## src/rtl/serial_adder.sv

```systemverilog
// Bit-serial adder/subtractor. One full-adder cell (two half-adder stages plus
// an OR) and a carry flip-flop process one operand bit per clock, LSB first.
// A start/done handshake lets a controller issue operations and collect
// registered results.
module serial_adder #(
    parameter int unsigned WIDTH = 8
) (
    input  logic             clk,
    input  logic             reset,
    input  logic             start,
    input  logic             sub,
    input  logic [WIDTH-1:0] a,
    input  logic [WIDTH-1:0] b,
    output logic             busy,
    output logic             done,
    output logic [WIDTH-1:0] sum,
    output logic             carry_out,
    output logic             overflow
);

    // Counter is one bit wider than needed to index WIDTH-1 so WIDTH=32 cannot wrap.
    localparam int unsigned CW = $clog2(WIDTH) + 1;
    localparam logic [CW-1:0] LAST_BIT = CW'(WIDTH - 1);
    localparam logic [CW-1:0] CNT_ONE  = CW'(1);

    localparam logic [1:0] ST_IDLE = 2'd0;
    localparam logic [1:0] ST_RUN  = 2'd1;
    localparam logic [1:0] ST_DONE = 2'd2;

    logic [1:0]       state_q, state_d;
    logic [WIDTH-1:0] opa_q, opa_d;
    logic [WIDTH-1:0] opb_q, opb_d;
    logic [WIDTH-1:0] res_q, res_d;
    logic [CW-1:0]    cnt_q, cnt_d;
    logic             carry_q, carry_d;
    logic [WIDTH-1:0] sum_q, sum_d;
    logic             cout_q, cout_d;
    logic             ovf_q, ovf_d;
    logic             busy_q, busy_d;
    logic             done_q, done_d;

    logic a0, b0;
    logic ha1_s, ha1_c;
    logic ha2_s, ha2_c;
    logic fa_sum, fa_carry;
    logic last_bit;

    // Full adder built from two half-adder stages; the carry flop feeds stage two.
    always_comb begin
        a0       = opa_q[0];
        b0       = opb_q[0];
        ha1_s    = a0 ^ b0;
        ha1_c    = a0 & b0;
        ha2_s    = ha1_s ^ carry_q;
        ha2_c    = ha1_s & carry_q;
        fa_sum   = ha2_s;
        fa_carry = ha1_c | ha2_c;
        last_bit = (cnt_q == LAST_BIT);
    end

    // Next-state: accept in IDLE/DONE, shift one bit per cycle in RUN.
    always_comb begin
        state_d = state_q;
        opa_d   = opa_q;
        opb_d   = opb_q;
        res_d   = res_q;
        cnt_d   = cnt_q;
        carry_d = carry_q;
        sum_d   = sum_q;
        cout_d  = cout_q;
        ovf_d   = ovf_q;

        case (state_q)
            ST_IDLE, ST_DONE: begin
                if (start) begin
                    opa_d   = a;
                    // Subtraction is A + ~B + 1: invert B here, seed the carry with 1.
                    opb_d   = b ^ {WIDTH{sub}};
                    carry_d = sub;
                    cnt_d   = '0;
                    state_d = ST_RUN;
                end else begin
                    state_d = ST_IDLE;
                end
            end
            ST_RUN: begin
                res_d            = res_q >> 1;
                res_d[WIDTH-1]   = fa_sum;
                opa_d            = opa_q >> 1;
                opb_d            = opb_q >> 1;
                carry_d          = fa_carry;
                cnt_d            = cnt_q + CNT_ONE;
                if (last_bit) begin
                    sum_d   = res_d;
                    cout_d  = fa_carry;
                    // carry_q is the carry into the MSB while the MSB is processed.
                    ovf_d   = carry_q ^ fa_carry;
                    state_d = ST_DONE;
                end
            end
            default: state_d = ST_IDLE;
        endcase

        busy_d = (state_d == ST_RUN);
        done_d = (state_d == ST_DONE);
    end

    // State and datapath registers with synchronous reset.
    always_ff @(posedge clk) begin
        if (reset) begin
            state_q <= ST_IDLE;
            opa_q   <= '0;
            opb_q   <= '0;
            res_q   <= '0;
            cnt_q   <= '0;
            carry_q <= 1'b0;
            sum_q   <= '0;
            cout_q  <= 1'b0;
            ovf_q   <= 1'b0;
            busy_q  <= 1'b0;
            done_q  <= 1'b0;
        end else begin
            state_q <= state_d;
            opa_q   <= opa_d;
            opb_q   <= opb_d;
            res_q   <= res_d;
            cnt_q   <= cnt_d;
            carry_q <= carry_d;
            sum_q   <= sum_d;
            cout_q  <= cout_d;
            ovf_q   <= ovf_d;
            busy_q  <= busy_d;
            done_q  <= done_d;
        end
    end

    assign busy      = busy_q;
    assign done      = done_q;
    assign sum       = sum_q;
    assign carry_out = cout_q;
    assign overflow  = ovf_q;

`ifndef SYNTHESIS
    // Handshake sanity: never busy and done together, no unused state encoding.
    always_ff @(posedge clk) begin
        if (!reset) begin
            assert (!(busy_q && done_q));
            assert (state_q != 2'd3);
        end
    end
`endif

endmodule

```

## config.mk

```make
export PLATFORM = asap7
export DESIGN_NAME = serial_adder
export DESIGN_NICKNAME = d
export VERILOG_FILES = /design/src/rtl/serial_adder.sv
export SDC_FILE = /design/constraint.sdc
export NUM_CORES = 1
export LEC_CHECK = 0
export BUFFER_PORTS_ARGS = -buffer_cell BUFx2_ASAP7_75t_R
export CORE_MARGIN = 0.75
export CORE_UTILIZATION = 51
export CORNER = TC
export DETAILED_ROUTE_END_ITERATION = 8
export PLACE_DENSITY = 0.77
export SYNTH_ARGS = -nofsm -noshare
export SYNTH_HDL_FRONTEND = slang
export SYNTH_SLANG_ARGS = --single-unit
```

## constraint.sdc

```tcl
# times in ps, capacitances in fF
create_clock -name clk -period 215 [get_ports clk]
set_clock_uncertainty 10 [all_clocks]
set_input_delay 32.25 -clock clk [delete_from_list [all_inputs] [get_ports clk]]
set_output_delay 32.25 -clock clk [all_outputs]
set_load 2 [all_outputs]
```

==> metrics list, run 1 <==
- CTS H-tree lvls: 2
- At the worst endpoint, the arrival time is 181 ps.
- Sequential elements use 40.7% of the synthesized area.
* Type of origin of the critical path: flop
- Max-cap violations in this run came to 0.
- Final hold violation count: 0
* Hold Crit Start: start
- Worst-margin pin slew: 67.5 ps
- In this run the standard cell core region covers 54.3 sq um.
* Min Tclk post-route: 223 ps
* TritonCTS clock tree: built
- In this run the power spent charging and discharging nets is 127 uW.
- Switching share of power: 26.1%
- The critical path starts at state_q[0].
* Starting utilization of the core area: 52.8%
- Top cells by instance count after synthesis: DFFHQNx1 (40), INVx1 (35), OA211x2 (20)
- Measured on the finished design, the core utilization comes to 66.0%.
- Mean routed wirelength per cell: 1.68 um
* Placer Congestion: 0.521
- Ant. Diodes: 0
- Average size of a mapped cell: 0.139 sq um
- Summed over all nets, the half-perimeter wirelength after detailed placement is 337 um.
- First-pass GRT wire length: 864 um
* Via density per instance: 6.75
- Synthesis produced 206 cells.
- Cells with a size suffix above 1 make up 50.8% of the layout.
- Of all nets on the critical path, the largest fanout is 2.
* Clock slew seen by the registers of the worst setup and hold paths: 40 ps
* X dimension of the die: 9 um
- The worst setup path is captured at an output port.
* Reg-to-reg startpoint: state_q[0]
* Post-route DRC: 0
* Clock insertion delay at the later pin of the skew report: 56 ps
- In this run the remaining antenna-violating nets after routing total 0.
- The number of global-route vias before repair is 1950.
- In this run the power density over the cells is 13600 mW/mm^2.
- The mapped netlist covers 28.7 sq um.
* Wirelength, routed: 530 um
- Clock network fraction of total power: 32.1%
- Number of flip-flops and latches in the synthesized netlist: 40
* Proportion of synthesized flip-flops having asynchronous set or reset: 0%
- Worst setup path category: flop to output port
- Setup violations remaining at the end of the flow were counted as 10.
* Site row count: 27
- In this run the worst hold path is classified as input pin to flop.
- Iteration count of the initial detailed-routing pass: 4
- Clock tree synthesis found a total of 40 sinks.
* Maximum vdd drop: 4.85 mV
* Cell type contributing the most total cell area after synthesis: DFFHQNx1
* Congestion Overflow GR: 0
* Final critical-path share of the clock period: 104%
- STA puts the critical path data required time at 173 ps.
* Violations in the final reports: setup timing
* RSZ-0062 raised after global routing: yes
* Nets in the synthesized netlist: 227
- Synth Flop Type: DFFHQNx1
* Root buf cell: BUFx2
- Count of warnings emitted by yosys: 1
* Number of pins exceeding their max-slew limit in the final report: 0
* Post-synth cell types: 23
* Leading cell types by total area after synthesis: DFFHQNx1 (41%), OA211x2 (8.1%), AOI221x1 (7.1%)
* Vias: 2132
- Portion of total power attributed to combinational logic: 18.9%
* Slack of the critical path: -8.04 ps
* Y dimension of the die: 9 um
- Headroom to the max-slew limit: 78.9%
* Fraction of power consumed by sequential logic: 49.0%
* Timing-limited maximum frequency: 4480 MHz
* Post-Route Hold Slack: 4.48 ps
- Global-route usage over all layers: 8.56%
- Number of top-level design ports: 32
- Synthesis-to-finish area growth: 25.1%
- For this block, the initial DRC count from the detailed router was 81.
- Maximum number of pins on one net before global-route repair: 33
- Full die area: 81.0 sq um
* Cell-internal power: 360 uW
* Most repeated cell in the gate-level netlist after synthesis: DFFHQNx1
- The clock passes through at most 2 buffers.
- Number of port buffers: 31
- Top-area cell type share of the netlist area: 40.7%
- Num CTS Buffers: 5
- At the end of the flow, the number of nets in the layout was 282.
- The analysis attributes to cell leakage a power of 0.0333 uW.
- Outcome: complete, but fails checks
-- critical path, stage by stage (launching register included) --
cell	delay, ps
DFFHQNx1	62
BUFx3	22
INVx3	7
BUFx6f	17
BUFx6f	16
-- power by group through the flow --
stage | sequential (uW) | clock [uW] | combinational, uW
finish | 239 | 156 | 91.9
detailed placement | 249 | 0 | 80.3
global route | 239 | 163 | 96.1
floorplan | 249 | 0 | 63.8
CTS | 239 | 157 | 86.1
global placement | 249 | 0 | 80.1
-- cell type report --
cell class | instances | area [sq um]
sequential | 40 | 11.7
clock inverter | 2 | 0.190
clock buffer | 6 | 0.802
multi-input combinational | 111 | 14.1
fill | 257 | 18.4
timing repair buffer | 68 | 6.01
tap | 54 | 1.57
inverter | 35 | 1.57
-- cell families after synthesis --
family,Yosys count,share of synthesized area (%)
AO/OA/AOI/OAI,74,34.5
XOR/XNOR,9,5.03
flip-flops,40,40.7
AND/OR/NAND/NOR,27,8.43
buffers and inverters,55,10.7
adder cells (fa/ha/maj),1,0.711
-- routing by layer --
| layer | wire length (um) | GRT usage [%] | part of all wire [%] | vias up |
|---|---|---|---|---|
| M1 | - | - | - | 848 |
| M2 | 206 | 20.4 | 39 | 1127 |
| M3 | 256 | 15.9 | 48 | 128 |
| M4 | 45 | 2.30 | 8.5 | 29 |
| M5 | 21 | 3.39 | 4.0 | 0 |
| M6 | 0 | 0 | 0 | 0 |
| M7 | 0 | 0 | 0 | - |
-- cell usage in the layout (no fill, tap or decap), drive strengths merged --
cell	Yosys	layout
AND2	3	3
AND3	12	12
AND4	3	3
AO31	1	1
AO32	15	15
AO33	1	1
AOI211	7	7
AOI221	10	10
BUF	20	74
DFFHQN	40	40
FA	1	1
INV	35	37
NAND2	2	2
NOR2	4	4
OA21	19	19
OA211	20	20
OA31	1	1
OR3	2	2
OR4	1	1
XNOR2	1	1
XOR2	8	8
-- sequential cells by signal, summed over array words and instances (netlist names) --
signal,cells
opa_q,8
opb_q,8
sum,8
res_q,7
cnt_q,4
state_q,2
carry_out,1
carry_q,1
overflow,1
-- final timing paths --
path / end / slack (ps) / cells after the start
min reg2reg: res_q[1] / 46 / 1
max: busy / -8 / 4
min: opa_q[7] / 4 / 3
max reg2reg: carry_out / -4 / 5
-- timing repair --
action,CTS,global route
hold endpoints to repair,4,4
pin swaps,0,3
hold buffers,4,4
endpoints found under the setup margin,20,37
gates resized for setup,8,12
gates cloned,1,1
setup buffers,7,2
-- per-stage QoR --
step	TNS, ps	std cells	power [uW]	setup WS [ps]	area (sq um)
6_report	-31.2	316	487	-8.04	35.9
5_1_grt	-144	316	498	-16.5	35.9
4_1_cts	-50.7	310	482	-7.01	35.0
3_5_place_dp	0	290	330	2.75	32.8
3_3_place_gp	0	290	329	6.12	32.8
2_1_floorplan	-31.9	206	313	-3.62	28.7
No activity file was read; power rests on OpenSTA's default activity.
==> run 2: changes to the inputs <==
--- a/config.mk
+++ b/config.mk
@@ -6,7 +6,8 @@
 export NUM_CORES = 1
 export LEC_CHECK = 0
+export ABC_AREA = 1
 export BUFFER_PORTS_ARGS = -buffer_cell BUFx2_ASAP7_75t_R
 export CORE_MARGIN = 0.75
-export CORE_UTILIZATION = 51
+export CORE_UTILIZATION = 52
 export CORNER = TC
 export DETAILED_ROUTE_END_ITERATION = 8
==> constraint.sdc (replaced) <==
# times in ps, capacitances in fF
create_clock -name clk -period 215 [get_ports clk]
set_clock_uncertainty 10 [all_clocks]
set_input_delay 21.5 -clock clk [delete_from_list [all_inputs] [get_ports clk]]
set_output_delay 21.5 -clock clk [all_outputs]
set_load 2 [all_outputs]
==> run 2 against run 1 <==
The run now ends clean. Sequential share of layout area fell by 2.2 points. Final cell count rose by 16%. Routed wire length down 13%. Area after synthesis grew 7.3%. First-iteration DRC count fell by 85%. Core utilization increased by 0.40 points. Die area is 4.3% higher. Critical endpoint is now opa_q[6].
==> metrics list, run 2 <==
- Synthesis-to-finish area growth: 25.2%
- After detailed routing, the number of remaining DRC violations is 0.
- In this run, the number of DRC markers left after iteration 0 of detailed routing was 12.
- STA classifies the critical path startpoint as a flop.
* Max stage delay cell, worst path: DFFHQNx1
- Leaving out fill and tap cells, the most frequent cells in the layout are BUFx2 (66), DFFHQNx1 (40), INVx1 (38), AOI21x1 (38), NAND2x1 (22).
* CORE AREA: 58.0 sq um
* Most repeated cell in the gate-level netlist after synthesis: DFFHQNx1
- Of the total power, the share spent switching nets is 29.3%.
- The detailed router put a total of 184 um of wire on M2.
- Post-synth cell types: 23
- Iteration count of the initial detailed-routing pass: 2
* Worst-margin pin slew: 68.0 ps
- After layout, the worst path uses 97.6% of the clock period.
* Outcome: finished, final reports clean
- In the global route stage, overall resource usage came out at 7.35%.
* RSZ-0062 raised after global routing: yes
- IR analysis of the VDD net gives a maximum drop of 2.80 mV.
* Cell Pwr Density: 12000 mW/mm^2
- Average size of a mapped cell: 0.132 sq um
- The congestion estimate from routability-driven global placement came to 0.495.
* Global routing usage on M4: 2.95%
- 32 I/O pins were placed.
- Mean routed wirelength per cell: 1.26 um
- Maximum number of pins on one net before global-route repair: 21
- Root buf cell: BUFx2
- For this run, the number of Yosys warnings is 1.
- Final setup violation count: 0
- Portion of total power attributed to combinational logic: 24.1%
- Y dimension of the die: 9.19 um
- Port buffering added 31 buffers.
- Maximum Capacitance Violations: 0
- Data on the critical path is required at its endpoint by 244 ps.
- X dimension of the die: 9.19 um
- The kind of cell with the highest combined delay along the critical path is flip-flops.
- The global routing stage identified its most utilized layer as M3.
* Cell type contributing the most total cell area after synthesis: DFFHQNx1
- Most common library cell in the layout ignoring fill and taps: BUFx2
- Leakage power of the design: 0.0335 uW
* Headroom to the max-slew limit: 78.8%
- The clock period could shrink to 210 ps.
* Number of fill cells: 316
- For this run, asynchronously set or reset flops after synthesis account for 0%.
- The first global-routing pass estimated 821 um of wire.
- The die covers 84.5 sq um.
- Buffering stage count on the worst path with inverters included: 2
- Num CTS Buffers: 5
- For this configuration, the core starts out at a cell density of 53.1%.
* Worst Path Max Fanout: 11
- Fraction of power consumed by sequential logic: 51.8%
- After detailed routing, the M3 layer carries 239 um of wire.
* Synth Flop Type: DFFHQNx1
- The clock net in this run drives a total of 40 sinks.
- Via density per instance: 5.60
- The detailed router placed 2045 vias in this run.
* Clock buffer depth: 2
- Top cells by instance count after synthesis: DFFHQNx1 (40), INVx1 (39), AOI21x1 (38)
- The post-route netlist has 39.2% of its cells at a drive strength greater than 1.
* Tightest Hold Check Type: input pin to flop
- After routing, the total negative slack on setup checks comes to 0 ps.
* Worst setup path category: flop to flop
* Final hold violation count: 0
* Ant. Diodes: 0
* M2 Track Usage GR: 14.6%
* Congestion Overflow GR: 0
* Final design area excluding fillers: 38.5 sq um
* Routing usage on M3: 15.9%
- The initialized floorplan defines 28 standard-cell rows.
* Register area share after synthesis: 37.9%
- TritonCTS built the clock tree.
* Routed wl M4: 26 um
- Synthesis inferred 40 register bits.
* Clock slew seen by the registers of the worst setup and hold paths: 39 ps
* Placement Cell Area: 35.5 sq um
- Arrival time at the worst endpoint: 239 ps
- The signal on the critical path passes through BUFx3, AND2x4, NOR2x2, BUFx6f, NAND2x1, AOI21x1.
- Total Nets Final: 329
- Clock network fraction of total power: 24.1%
- The cell count after synthesis came out at 233.
* Number of pins exceeding their max-slew limit in the final report: 0
* Vias in the first global route: 2041
* Cell-internal power: 327 uW
* Area of the mapped netlist: 30.8 sq um
- Crit-path max cell delay: 61 ps
* Net switching power figure: 136 uW
- The synthesized design devotes to its leading area cell type 37.9% of total area.
- The later pin in the worst-skew pair is clocked with a latency of 56 ps.
- Counting every net in the synthesized netlist gives 254.
- Detail Route Antenna Nets: 0
- The H-tree was split into 2 levels.
* Flop-to-flop setup slack: 5 ps
* Final HPWL from detailed placement: 340 um
- Timing would allow up to 4760 MHz.
- Wirelength, routed: 461 um
- Leading cell types by total area after synthesis: DFFHQNx1 (38%), AOI21x1 (14%), NAND2x1 (6.5%)
- STA classifies the critical path endpoint as a flop.
==> run 2: cell type report <==
type,count,area (sq um),share of cell area (%)
Multi-Input combinational cell,138,15.9,41.3
Sequential cell,40,11.7,30.3
Timing Repair Buffer,82,6.87,17.8
Inverter,41,1.84,4.77
Tap cell,56,1.63,4.24
Clock buffer,8,0.627,1.63
==> run 2: worst register-to-register path, delay by kind of cell, from the launching register on <==
kind	cells	stage delay, ps
DFF	1	61
and+or+nand+nor	3	58
buffers and inverters	2	54
AOI/OAI and AO/OA	1	13
==> run 2: cell families (layout without fill, tap and decap cells) <==
group / Yosys count / after routing / synth area share, %
DFF: 40 / 40 / 37.9
and+or+nand+nor: 51 / 51 / 17.0
AOI/OAI and AO/OA: 78 / 78 / 29.6
adders and majority gates: 1 / 1 / 0.663
buffers and inverters: 55 / 131 / 10.7
xor gates and xnor gates: 8 / 8 / 4.17
==> run 2: routing by layer <==
| metal | part of all wire (%) | up-vias |
|---|---|---|
| M7 | 0 | - |
| M6 | 0 | 0 |
| M5 | 2.4 | 0 |
| M4 | 5.6 | 23 |
| M3 | 52 | 59 |
| M2 | 40 | 1073 |
| M1 | - | 890 |
==> run 2: power groups by stage <==
stage | clock network (uW) | registers [uW] | logic, uW
final | 112 | 239 | 111
after global routing | 118 | 240 | 117
after CTS | 112 | 239 | 110
after detailed placement | 0 | 249 | 101
after global placement | 0 | 249 | 100
after floorplan | 0 | 249 | 82.5
==> run 2: path summary, 6_finish.rpt <==
| check | cells after the start | start | end |
|---|---|---|---|
| setup / recovery | 6 | state_q[0] | opa_q[6] |
| setup reg to reg | 6 | state_q[0] | opa_q[6] |
| hold reg to reg | 3 | sum[2] | sum[2] |
| hold / removal | 4 | reset | cnt_q[3] |
==> run 2: through the flow <==
stage	std cells	utilization [%]	total power, uW	hold WS [ps]	setup slack [ps]
floorplan	233	-	332	18.4	-13.3
global placement	325	61.2	349	38.6	7.94
detailed placement	325	61.2	350	38.4	5.21
CTS	362	65.9	461	8.17	3.99
global route	365	66.4	475	6.07	-1.97
finish	365	66.4	463	6.68	5.06
==> run 2: repair_timing <==
item	in CTS	in global routing
hold buffers	29	0
resized for setup	0	3
endpoints found under the hold margin	29	0
setup buffers	0	3
setup endpoints to repair	0	14
==> run 3: changes to the inputs <==
- CORE_UTILIZATION: 52 -> 25
- PLACE_DENSITY: 0.77 -> not set
==> run 3 against run 2 <==
Core utilization fell by 34 points. Sequential cell count did not move. Critical path depth fell by 1. Worst setup slack improved by 4.2 ps. Via count rose by 0.44%. Clock power rose by 16%. Combinational power barely moved. Count of clock-buffer cells in the layout did not move. Routed wire length rose by 9.8%. Highest routed layer unchanged.
==> metrics list, run 3 (synthesized netlist as in run 2, its figures left out) <==
- The number of global-route vias before repair is 2026.
- Fraction of layout instances using a drive strength above 1: 38.4%
- Cell Pwr Density: 12300 mW/mm^2
* X dimension of the die: 12.6 um
- Critical path's top delay family: flip-flops
- Area of combinational cells with multiple inputs: 16.0 sq um
- Vias: 2054
* Clock slew seen by the registers of the worst setup and hold paths: 23 ps
- Congestion Overflow GR: 0
- The flow ran to the end, and the final reports show no timing, DRC or antenna violations.
- Worst Path Max Fanout: 2
- Routed wl M4: 34 um
- Detail Route Antenna Nets: 0
- Reg-to-reg startpoint: carry_q
* Crit. path cell count: 5
- RSZ-0062 raised after global routing: no
- Total Nets Final: 325
- The analysis attributes to cell leakage a power of 0.0331 uW.
* Timing-limited maximum frequency: 4860 MHz
- Arrival time at the worst endpoint: 238 ps
* Number of pins exceeding their max-slew limit in the final report: 0
* Headroom to the max-slew limit: 71.4%
- Entering global routing, the biggest net connects 22 pins.
* Routed M2 length: 221 um
- TritonCTS clock tree: built
* Number of port buffers: 31
- IR analysis of the VDD net gives a maximum drop of 4.04 mV.
* Type of origin of the critical path: flop
- Crit path capture: overflow
- Site row count: 40
- The total area inside the core boundary comes to 120 sq um.
- Wires add up to 506 um.
* M3 routed WL: 240 um
* Worst setup path category: flop to flop
* Placer Congestion: 0.519
- The worst register-to-register path ends at overflow.
- Final critical-path share of the clock period: 95.7%
* Global-route usage over all layers: 4.13%
- Crit-path max cell delay: 58 ps
- Post-route DRC: 0
* Iteration count of the initial detailed-routing pass: 2
- The HPWL after detailed placement is 390 um.
- Maximum Capacitance Violations: 0
* Buffering stage count on the worst path with inverters included: 1
* Ant. Diodes: 0
* Final hold violation count: 0
- For this design, the slowest cell found on the critical path is DFFHQNx1.
- For this design the top-level I/O count stands at 32.
* Full die area: 159 sq um
- For the worst-skew pair, the clock arrives at the later sink with an insertion delay of 56 ps.
- Mean routed wirelength per cell: 1.31 um
- In this run, the number of DRC markers left after iteration 0 of detailed routing was 17.
- The worst register-to-register path has a depth of 5.
- Kind of end point of the critical path: flop
* Area taken by flip-flops and latches: 11.7 sq um
- Cells fill 32.5% of the core in the end.
- The most critical setup path has its startpoint at carry_q.
- The tightest hold path in the finished design has a slack of 0.533 ps.
* CTS H-tree lvls: 2
* Most frequent cells in the layout: BUFx2 (59), DFFHQNx1 (40), INVx1 (39)
- From synthesis to final layout, the design area changed by 26.3%.
* Root buf cell: BUFx4
- Once layout is complete, the cells apart from fillers number 385.
- The floorplan step set the die height to 12.6 um.
- List of cells traversed by the critical path: INVx1, FAx1, XOR2x2, NAND3x1, AOI21x1
- Worst-margin pin slew: 91.4 ps
- Via density per instance: 5.34
- Min Tclk post-route: 206 ps
- Most common library cell in the layout ignoring fill and taps: BUFx2
- Cell count after placement: 348
* Number of clock sinks: 40
- Clock buffer depth: 2
* Number of fill cells: 579
- For this configuration, the core starts out at a cell density of 25.7%.
* Data required time of the critical path: 247 ps
- Tightest Hold Check Type: input pin to flop
- First-pass GRT wire length: 876 um
* Final setup violation count: 0
* Flop-to-flop setup slack: 9 ps
- Num CTS Buffers: 5
-- run 3: worst min-delay path by stage --
stage | to | startpoint | depth (start not counted)
5_1_grt | opb_q[5] | b[5] | 4
3_3_place_gp | opa_q[7] | a[7] | 3
2_1_floorplan | opa_q[7] | a[7] | 2
6_report | opb_q[5] | b[5] | 4
3_5_place_dp | opa_q[7] | a[7] | 3
4_1_cts | opb_q[5] | b[5] | 4
-- run 3: timing repair --
item | in CTS | in global routing
setup buffers | 0 | 2
hold endpoints to repair | 19 | 2
hold buffers | 25 | 2
resized for setup | 0 | 2
setup endpoints to repair | 0 | 6
-- run 3: power breakdown --
group / total (uW) / internal [uW] / switching [uW] / leakage, uW
registers: 240 / 235 / 4.84 / 0.00890
clock network: 130 / 59.7 / 70.3 / 0.000870
logic: 109 / 48.9 / 59.7 / 0.0233
-- run 3: through the flow --
step	area, sq um	total power, uW	worst slack (ps)	TNS, ps
after floorplan	30.9	332	-13.3	-151
after global placement	35.9	348	5.22	0
after detailed placement	35.9	348	6.37	0
after CTS	38.5	481	4.01	0
after global routing	38.9	494	3.48	0
final	38.9	478	9.23	0
-- run 3: final cells by class --
type / instances / area share (%)
Tap cell: 80 / 6.00
Multi-Input combinational cell: 138 / 41.0
Clock buffer: 8 / 1.99
Sequential cell: 40 / 30.0
Timing Repair Buffer: 78 / 16.3
Inverter: 41 / 4.69
-- run 3: worst min-delay path: stages --
cell and delay (ps):
BUFx2 14, XOR2x2 26, NAND2x1 10, AOI21x1 10
-- run 3: layer usage --
layer / track usage [%] / up-vias / part of all wire (%)
M5: 1.07 / 0 / 2.0
M2: 9.60 / 1074 / 44
M4: 1.60 / 16 / 6.7
M3: 7.89 / 82 / 47
M1: - / 882 / -
M6: 0 / 0 / 0
M7: 0 / - / 0
